File: config.mk
export PLATFORM = asap7
export DESIGN_NAME = rst_seq_ml_flat
export DESIGN_NICKNAME = d
export VERILOG_FILES = /design/src/rtl/rst_seq_pkg.sv /design/src/rtl/rst_seq_ml_if.sv /design/src/rtl/rst_seq_filt.sv /design/src/rtl/rst_seq_ml.sv /design/src/flat_wrapper.sv
export SDC_FILE = /design/constraint.sdc
export NUM_CORES = 1
export LEC_CHECK = 0
export ABC_AREA = 1
export CORE_MARGIN = 2
export CORE_UTILIZATION = 45
export CORNER = BC
export CTS_CLUSTER_SIZE = 20
export DETAILED_ROUTE_END_ITERATION = 8
export DONT_BUFFER_PORTS = 1
export GPL_ROUTABILITY_DRIVEN = 1
export HOLD_SLACK_MARGIN = 15.0
export PLACE_DENSITY = 0.63
export SLEW_MARGIN = 20
export SYNTH_ARGS = -nofsm -noshare
export SYNTH_HDL_FRONTEND = slang
export SYNTH_SLANG_ARGS = --single-unit
File: constraint.sdc
# times in ps, capacitances in fF
create_clock -name clk_i -period 520 [get_ports clk_i]
set_clock_uncertainty 20 [all_clocks]
set_input_delay 26 -clock clk_i [delete_from_list [all_inputs] [get_ports clk_i]]
set_output_delay 26 -clock clk_i [all_outputs]
set_load 1 [all_outputs]
File: src/rtl/rst_seq_pkg.sv
// Shared types and helpers for the staggered reset sequencer: FSM state
// encoding, a clog2 helper and the legal parameter ranges checked at elaboration.
package rst_seq_pkg;

    typedef enum logic [1:0] {
        ST_HOLD = 2'd0,
        ST_SEQ  = 2'd1,
        ST_RUN  = 2'd2
    } state_t;

    localparam int unsigned NUM_CH_MIN = 1;
    localparam int unsigned NUM_CH_MAX = 16;
    localparam int unsigned CNT_W_MIN  = 1;
    localparam int unsigned CNT_W_MAX  = 31;
    localparam int unsigned FILT_MIN   = 1;

    // Ceiling log2; clog2(1) == 0.
    function automatic int unsigned clog2(input int unsigned value);
        int unsigned res;
        res = 0;
        while ((64'd1 << res) < 64'(value)) begin
            res = res + 1;
        end
        return res;
    endfunction

    // A hold/step count must be nonzero and representable in the counter.
    function automatic bit cnt_in_range(input int unsigned value, input int unsigned width);
        return (value >= 1) && (64'(value) < (64'd1 << width));
    endfunction

endpackage

File: src/rtl/rst_seq_ml_if.sv
// Soft-request input and reset/done outputs of the reset sequencer, grouped
// so the controller side (master) and the sequencer (slave) share one bundle.
interface rst_seq_ml_if #(
    parameter int unsigned NUM_CH = 3
);
    logic              soft_rst_i;
    logic [NUM_CH-1:0] rst_n_o;
    logic              done_o;

    modport master (
        output soft_rst_i,
        input  rst_n_o,
        input  done_o
    );

    modport slave (
        input  soft_rst_i,
        output rst_n_o,
        output done_o
    );
endinterface

File: src/rtl/rst_seq_filt.sv
// Soft-request debounce: accepts a request on the FILT-th consecutive high
// sample and only once per high run; any low sample clears the count.
module rst_seq_filt
    import rst_seq_pkg::*;
#(
    parameter int unsigned FILT = 4
) (
    input  logic clk_i,
    input  logic rst_n_i,
    input  logic req_i,
    output logic acc_o
);

    localparam int unsigned FW = clog2(FILT + 1);

    logic [FW-1:0] cnt_q;

    // The count saturates at FILT, so a held request cannot re-trigger.
    assign acc_o = req_i && (cnt_q == FW'(FILT - 1));

    always_ff @(posedge clk_i or negedge rst_n_i) begin
        if (!rst_n_i) begin
            cnt_q <= '0;
        end else if (!req_i) begin
            cnt_q <= '0;
        end else if (cnt_q != FW'(FILT)) begin
            cnt_q <= cnt_q + FW'(1);
        end
    end

endmodule

File: src/rtl/rst_seq_ml.sv
// Power-on / soft reset sequencer: holds all channels, then releases them one
// by one at STEP spacing. Build with RST_SEQ_SOFT_FILT_EN to debounce soft_rst_i.
module rst_seq_ml
    import rst_seq_pkg::*;
#(
    parameter int unsigned CNT_W    = 20,
    parameter int unsigned NUM_CH   = 3,
    parameter int unsigned HOLD_CNT = 20'hffff0,
    parameter int unsigned SOFT_CNT = 256,
    parameter int unsigned STEP     = 16,
    parameter int unsigned FILT     = 4
) (
    input  logic         clk_i,
    input  logic         rst_n_i,
    rst_seq_ml_if.slave  bus
);

    localparam int unsigned      CH_W      = clog2(NUM_CH) + 1;
    localparam logic [CNT_W-1:0] HOLD_LEN  = CNT_W'(HOLD_CNT);
    localparam logic [CNT_W-1:0] SOFT_LEN  = CNT_W'(SOFT_CNT);
    localparam logic [CNT_W-1:0] STEP_LAST = CNT_W'(STEP - 1);
    localparam logic [CH_W-1:0]  CH_LAST   = CH_W'(NUM_CH - 1);

    if (NUM_CH < NUM_CH_MIN || NUM_CH > NUM_CH_MAX) begin : g_bad_num_ch
        $error("rst_seq_ml: NUM_CH out of range");
    end
    if (CNT_W < CNT_W_MIN || CNT_W > CNT_W_MAX) begin : g_bad_cnt_w
        $error("rst_seq_ml: CNT_W out of range");
    end
    if (!cnt_in_range(HOLD_CNT, CNT_W) || !cnt_in_range(SOFT_CNT, CNT_W)
        || !cnt_in_range(STEP, CNT_W)) begin : g_bad_cnt
        $error("rst_seq_ml: HOLD_CNT/SOFT_CNT/STEP out of range");
    end
    if (FILT < FILT_MIN) begin : g_bad_filt
        $error("rst_seq_ml: FILT out of range");
    end

    logic soft_acc;

`ifdef RST_SEQ_SOFT_FILT_EN
    rst_seq_filt #(
        .FILT (FILT)
    ) u_filt (
        .clk_i   (clk_i),
        .rst_n_i (rst_n_i),
        .req_i   (bus.soft_rst_i),
        .acc_o   (soft_acc)
    );
`else
    assign soft_acc = bus.soft_rst_i;
`endif

    state_t            state_q, state_d;
    logic [CNT_W-1:0]  cnt_q, cnt_d;
    logic [CH_W-1:0]   ch_q, ch_d;
    logic [CNT_W-1:0]  hold_len_q, hold_len_d;
    logic [NUM_CH-1:0] rst_q, rst_d;
    logic              done_q, done_d;

    // NOTE: every target is given its current value first, so no path through
    // this block can leave a signal unassigned and infer a latch.
    always_comb begin
        state_d    = state_q;
        cnt_d      = cnt_q;
        ch_d       = ch_q;
        hold_len_d = hold_len_q;
        rst_d      = rst_q;
        done_d     = done_q;

        if (soft_acc) begin
            // A soft request outranks any release completing this cycle.
            state_d    = ST_HOLD;
            cnt_d      = '0;
            ch_d       = '0;
            hold_len_d = SOFT_LEN;
            rst_d      = '0;
            done_d     = 1'b0;
        end else begin
            unique case (state_q)
                ST_HOLD: begin
                    if (cnt_q == hold_len_q - CNT_W'(1)) begin
                        cnt_d    = '0;
                        rst_d[0] = 1'b1;
                        if (NUM_CH == 1) begin
                            state_d = ST_RUN;
                            done_d  = 1'b1;
                        end else begin
                            state_d = ST_SEQ;
                            ch_d    = CH_W'(1);
                        end
                    end else begin
                        cnt_d = cnt_q + CNT_W'(1);
                    end
                end
                ST_SEQ: begin
                    if (cnt_q == STEP_LAST) begin
                        cnt_d = '0;
                        ch_d  = ch_q + CH_W'(1);
                        for (int k = 0; k < NUM_CH; k++) begin
                            if (ch_q == CH_W'(k)) rst_d[k] = 1'b1;
                        end
                        if (ch_q == CH_LAST) begin
                            state_d = ST_RUN;
                            done_d  = 1'b1;
                        end
                    end else begin
                        cnt_d = cnt_q + CNT_W'(1);
                    end
                end
                ST_RUN: begin
                end
                default: begin
                    state_d = ST_HOLD;
                end
            endcase
        end
    end

    // NOTE: state registers use non-blocking assignments so every flop samples
    // the pre-edge values and the update order inside the block is irrelevant.
    always_ff @(posedge clk_i or negedge rst_n_i) begin
        if (!rst_n_i) begin
            state_q    <= ST_HOLD;
            cnt_q      <= '0;
            ch_q       <= '0;
            hold_len_q <= HOLD_LEN;
            rst_q      <= '0;
            done_q     <= 1'b0;
        end else begin
            state_q    <= state_d;
            cnt_q      <= cnt_d;
            ch_q       <= ch_d;
            hold_len_q <= hold_len_d;
            rst_q      <= rst_d;
            done_q     <= done_d;
        end
    end

    assign bus.rst_n_o = rst_q;
    assign bus.done_o  = done_q;

endmodule

File: src/flat_wrapper.sv
// flat-port wrapper written by rule: the top's interface ports become plain ports
module rst_seq_ml_flat import rst_seq_pkg::*;
#(
    parameter int unsigned CNT_W    = 20,
    parameter int unsigned NUM_CH   = 3,
    parameter int unsigned HOLD_CNT = 20'hffff0,
    parameter int unsigned SOFT_CNT = 256,
    parameter int unsigned STEP     = 16,
    parameter int unsigned FILT     = 4
)
  (clk_i, rst_n_i, bus_soft_rst_i, bus_rst_n_o, bus_done_o);
  rst_seq_ml_if #(.NUM_CH(NUM_CH)) bus_i ();
  input  logic clk_i;
  input  logic rst_n_i;
  input wire logic [$bits(bus_i.soft_rst_i)-1:0] bus_soft_rst_i;
  output wire logic [$bits(bus_i.rst_n_o)-1:0] bus_rst_n_o;
  output wire logic [$bits(bus_i.done_o)-1:0] bus_done_o;
  assign bus_i.soft_rst_i = bus_soft_rst_i;
  assign bus_rst_n_o = bus_i.rst_n_o;
  assign bus_done_o = bus_i.done_o;
  rst_seq_ml #(.CNT_W(CNT_W), .NUM_CH(NUM_CH), .HOLD_CNT(HOLD_CNT), .SOFT_CNT(SOFT_CNT), .STEP(STEP), .FILT(FILT)) u_core (.clk_i(clk_i), .rst_n_i(rst_n_i), .bus(bus_i));
endmodule
==> run metrics, run 1 <==
syn avg cell area=0.135 µm²; starting density of the core=0.476; Peak VDD IR=1.76 mV; half-perimeter wire length after placement=393 µm; R2R Path Start=u_core.hold_len_q[18]; Startpoint Class=flop; Worst path top cell family by delay=simple AND/OR/NAND/NOR gates; CP Cell Sequence=NOR2x1 -> NAND3x1 -> NAND2x1 -> NAND2x1 -> OAI21x1 -> NAND2x2 -> NOR2x2 -> NOR2x2; final worst setup slack=254 ps; total power=0.216 mW; # Post-CTS Setup Buffers=0; Die Height=12.5 µm; Die Area=156 µm²; worst-skew pair later-pin latency=36 ps; clk sink count=29; number of distinct library cells after synthesis=32; Clock power frac=0.238; Cell Area, Synth=32.5 µm²; Overflow after GRT=0; Ports=7; crit path max fanout=14; DRC=0; FMAX=3.76 GHz; Final Hold Fails=0; 1st-pass router iterations=2; Worst Path Required=522 ps; CTS tree=done; final wirelength=508 µm; post-layout min period=266 ps; Core ar.=68.2 µm²; synth-to-layout area growth=10.7%; min-delay worst type=in2async; largest net degree at the start of global routing=30; Reg2Reg Depth=8; layout cell share with drive strength beyond 1=0.262; wire per inst=1.50 µm; port buffer count=0; PD cells=6010 nW/µm²; part of the cycle the worst path needs=0.511; reg-to-reg setup timing slack=254 ps; most common cell after layout, fill and taps aside=NOR2x1; via count=1941; Max Cap Viol=0; vias in the first global route=1819; CTS Buf Count=5; Worst Setup Path Type=reg2reg; CP arrival=267 ps; LEAKAGE=17.1 nW; P_sw=0.0979 mW; Slew Limit Headroom=0.701; Switching Fraction=0.453; Critical Path Max Stage Delay=73 ps; DR vias/cell=5.73; Die Width=12.5 µm; clock tree buffer depth=2; setup tns final=0 ps; Final nets=282; diode count=0; H-tree depth=2; worst-margin pin slew=95.6 ps; CTS clk-pin slew, worst paths=20 ps; post-placement worst setup slack=257 ps; GP Congestion=0.570; Slew Limit Fails=0; Int Power=0.118 mW; status=complete, no violations; Rows=30; Critical-path top delay cell=DFFASRHQNx1; first-pass GRT wire length=861 µm; unrepaired setup endpoints after global routing=false; combinational share of power=0.397; WP buf/inv=0; most frequent cells in the layout=NOR2x1 (37), NAND2x1 (31), INVx1 (29), DFFASRHQNx1 (29), TIEHIx1 (29); antenna viol nets, final=0; Clock Tree Root=BUFx2; Critical R2R Capture=u_core.cnt_q[10]; Reg power frac=0.365; CP endpoint kind=flop; flops & latches, synth=29; Synth Instances=240; register area share after synthesis=0.339; Synth Warn #=1; # setup viols final=0; number of DRC markers in iteration 0=49; GR Util All Layers=0.0432
cells in the mapped netlist:
master	instances	area, µm²
AOI21x1	6	0.700
NOR2x2	14	2.04
BUFx12f	1	0.262
OAI21x1	7	0.816
BUFx2	2	0.146
AOI211x1	1	0.175
OR2x2	1	0.0875
AND2x2	7	0.612
XNOR2x1	1	0.175
TIEHIx1	1	0.0437
NOR2x1	37	3.24
BUFx6f	3	0.437
INVx3	1	0.0729
NOR3x1	4	0.642
OA31x2	1	0.219
DFFASRHQNx1	29	11.0
XOR2x2	9	1.44
INVx2	4	0.233
NAND3x1	12	1.92
AND4x1	2	0.204
AND3x2	1	0.102
INVx5	1	0.102
OA211x2	3	0.350
AO31x2	1	0.233
INVx1	29	1.27
OR4x1	1	0.102
OA21x2	6	0.612
NAND2x2	6	0.875
AO21x1	4	0.350
AND2x4	1	0.146
AND3x1	13	1.14
NAND2x1	31	2.71
tightest hold or removal path: stages:
cell and delay [ps]:
BUFx2 10, BUFx2 12, BUFx2 12, BUFx2 43
registers in the layout, indices dropped and copies added (netlist names):
| signal | cells |
|---|---|
| u_core.ch_q | 3 |
| u_core.state_q | 2 |
| u_core.bus.done_o | 1 |
| u_core.hold_len_q | 1 |
| u_core.bus.rst_n_o | 2 |
| u_core.cnt_q | 20 |
cells by family (layout without fill, tap and decap cells):
| logic type | Yosys count | in the layout | synth area share |
|---|---|---|---|
| simple gates | 130 | 130 | 0.426 |
| buf+inv | 41 | 52 | 0.0777 |
| compound gates | 29 | 29 | 0.106 |
| flops | 29 | 29 | 0.339 |
| xor+xnor | 10 | 10 | 0.0499 |
| other cells | 1 | 29 | 0.00135 |
metal layers:
layer	track usage	routed length (µm)	vias up
M1	-	-	794
M2	0.105	233	1087
M3	0.0804	239	53
M4	0.0133	26	7
M5	0.0109	8	0
M6	0	0	0
M7	0	0	-
per-stage QoR:
| step | util | cell area [µm²] | hold WS (ps) | instances |
|---|---|---|---|---|
| final | 0.526 | 35.9 | 17.3 | 339 |
| after CTS | 0.526 | 35.9 | 18.3 | 339 |
| after detailed placement | 0.507 | 34.6 | -9.76 | 322 |
| after global placement | 0.507 | 34.6 | -9.70 | 322 |
| after floorplan | - | 33.7 | -19.8 | 268 |
| after global routing | 0.526 | 35.9 | 18.7 | 339 |
worst max-delay path by stage:
stage / from / to / slack (ps) / cells past startpoint
floorplan: u_core.cnt_q[15] / u_core.cnt_q[19] / 283 / 10
finish: u_core.hold_len_q[18] / u_core.cnt_q[10] / 254 / 8
CTS: u_core.hold_len_q[18] / u_core.cnt_q[5] / 255 / 8
detailed placement: u_core.hold_len_q[18] / u_core.cnt_q[19] / 257 / 7
global route: u_core.hold_len_q[18] / u_core.cnt_q[12] / 245 / 8
global placement: u_core.hold_len_q[18] / u_core.cnt_q[19] / 260 / 7
what timing repair did:
item                                    in CTS  in global routing
hold endpoints to repair                    58                  0
gates resized for setup                      0                  0
hold buffers                                10                  0
endpoints found under the setup margin       0                  0
power groups by stage:
stage | logic, mW | clock network (mW) | registers (mW)
floorplan | 0.0864 | 0 | 0.0767
global placement | 0.0810 | 0 | 0.0806
detailed placement | 0.0807 | 0 | 0.0806
CTS | 0.0860 | 0.0530 | 0.0789
global route | 0.0904 | 0.0556 | 0.0799
finish | 0.0857 | 0.0514 | 0.0789
cell type report:
| type | instances | area [µm²] |
|---|---|---|
| Multi-Input combinational cell | 169 | 18.9 |
| Clock buffer | 7 | 0.612 |
| Tap cell | 60 | 1.75 |
| Timing Repair Buffer | 10 | 0.729 |
| Sequential cell | 29 | 11.0 |
| Inverter | 35 | 1.68 |
| Fill cell | 394 | 32.3 |
| Tie cell | 29 | 1.27 |
(Power assumes the default switching activity.)
==> run 2, diff against run 1 <==
- PLACE_DENSITY: 0.63 -> 0.65
- clock period: 520 -> 239 ps (I/O delays scaled with it)
==> run 2 against run 1 <==
Compared with the run above: combinational power is 150% higher; clock power is 120% higher; largest cell class unchanged; non-clock buffer count is 16 higher; design area is 4.1% higher; largest power group unchanged.
==> run metrics, run 2 (synthesized netlist as in run 1, its figures left out) <==
min-delay worst type=reg2reg; LEAKAGE=19.2 nW; DRC=0; most common cell after layout, fill and taps aside=NOR2x1; H-tree depth=2; non-filler instance count after layout=355; 1st-pass router iterations=2; Worst Path Required=241 ps; final wirelength=512 µm; part of the cycle the worst path needs=0.959; port buffer count=0; Ports=7; R2R Path Start=u_core.cnt_q[13]; starting density of the core=0.476; Rows=30; FMAX=4.37 GHz; DR vias/cell=5.59; Switching Fraction=0.443; Clock Tree Root=BUFx2; half-perimeter wire length after placement=408 µm; Peak VDD IR=4.14 mV; Top reg by flops=u_core.cnt_q; number of DRC markers in iteration 0=43; CP arrival=231 ps; Die Area=156 µm²; crit path max fanout=3; vias in the first global route=1926; post-cts repair resize count=0; top flop regs=u_core.cnt_q: 20 flops, u_core.ch_q: 3 flops; diode count=0; Core ar.=68.2 µm²; hold_sp=u_core.bus.rst_n_o[0]; reg-to-reg setup timing slack=10 ps; antenna viol nets, final=0; Final Hold Fails=0; final worst setup slack=9.92 ps; Critical R2R Capture=u_core.cnt_q[19]; Startpoint Class=flop; largest net degree at the start of global routing=30; Overflow after GRT=0; clock tree buffer depth=2; worst-skew pair later-pin latency=36 ps; most frequent cells in the layout=NOR2x1 (37), NAND2x1 (31), INVx1 (29), DFFASRHQNx1 (29), TIEHIx1 (29); setup tns final=0 ps; worst-margin pin slew=93.0 ps; clk sink count=29; fin area=37.4 µm²; Die Height=12.5 µm; Clock power frac=0.228; Worst Setup Path Type=reg2reg; cell count after placement=333; Final nets=298; GP Congestion=0.567; worst hold endpoint=u_core.bus.rst_n_o[0]; CP endpoint kind=flop; hold depth=1; Reg power frac=0.346; Reg2Reg Depth=10; Int Power=0.275 mW; combinational share of power=0.425; wire per inst=1.44 µm; via count=1984; worst setup path start=u_core.cnt_q[13]; PD cells=13200 nW/µm²; post-placement worst setup slack=8.90 ps; CTS Buf Count=5; status=complete, no violations; CTS clk-pin slew, worst paths=20 ps; synth-to-layout area growth=15.3%; Die Width=12.5 µm; max reg flops=20; Slew Limit Headroom=0.709; layout cell share with drive strength beyond 1=0.302; Max Cap Viol=0; DP Area=35.6 µm²; GR Util All Layers=0.0436; first-pass GRT wire length=870 µm; Hold Slack=19.4 ps; CTS tree=done; # setup viols final=0; P_sw=0.219 mW; post-layout min period=229 ps; Slew Limit Fails=0
-- run 2: cell types whose count changed in the layout (fill, tap and decap cells not counted) --
cell | before | now
BUFx3 | 0 | 12
BUFx6f | 0 | 2
BUFx2 | 16 | 18
-- run 2: cell type report --
type	instances	area [µm²]
Fill cell	388	30.8
Multi-Input combinational cell	169	18.9
Sequential cell	29	11.0
Timing Repair Buffer	26	2.22
Tap cell	60	1.75
Inverter	35	1.68
Tie cell	29	1.27
Clock buffer	7	0.612
-- run 2: per-layer routing --
layer | GRT usage | vias up | routed length, µm
M7 | 0 | - | 0
M6 | 0 | 0 | 0
M5 | 0.00934 | 0 | 7
M4 | 0.0130 | 6 | 20
M3 | 0.0877 | 45 | 254
M2 | 0.101 | 1107 | 230
M1 | - | 826 | -
-- run 2: metrics by stage --
step                 util  total power, mW
global route        0.548            0.515
finish              0.548            0.494
CTS                 0.544            0.499
global placement    0.522            0.375
detailed placement  0.522            0.376
floorplan               -            0.355
-- run 2: what timing repair did --
action,in CTS,in global routing
endpoints found under the hold margin,58,0
setup buffers,0,3
endpoints found under the setup margin,0,7
hold buffers,12,0
-- run 2: worst max-delay path by stage --
stage / to / cells past startpoint
global route: u_core.cnt_q[5] / 10
floorplan: u_core.cnt_q[19] / 10
CTS: u_core.cnt_q[14] / 10
global placement: u_core.cnt_q[14] / 10
finish: u_core.cnt_q[19] / 10
detailed placement: u_core.cnt_q[14] / 10
-- run 2: power groups by stage --
| stage | clock, mW | sequential, mW | combinational (mW) |
|---|---|---|---|
| 3_5_place_dp | 0 | 0.175 | 0.201 |
| 5_1_grt | 0.121 | 0.173 | 0.221 |
| 6_report | 0.113 | 0.171 | 0.210 |
| 2_1_floorplan | 0 | 0.167 | 0.188 |
| 3_3_place_gp | 0 | 0.175 | 0.200 |
| 4_1_cts | 0.116 | 0.171 | 0.212 |
-- run 2: critical path, stage by stage (launching register included) --
cell         delay, ps
DFFASRHQNx1         59
NAND2x2             20
NOR2x1              11
NAND2x1             15
NOR2x1              11
AOI21x1             14
INVx3                9
NAND2x2             14
NOR2x2              11
BUFx3               19
AOI21x1             10
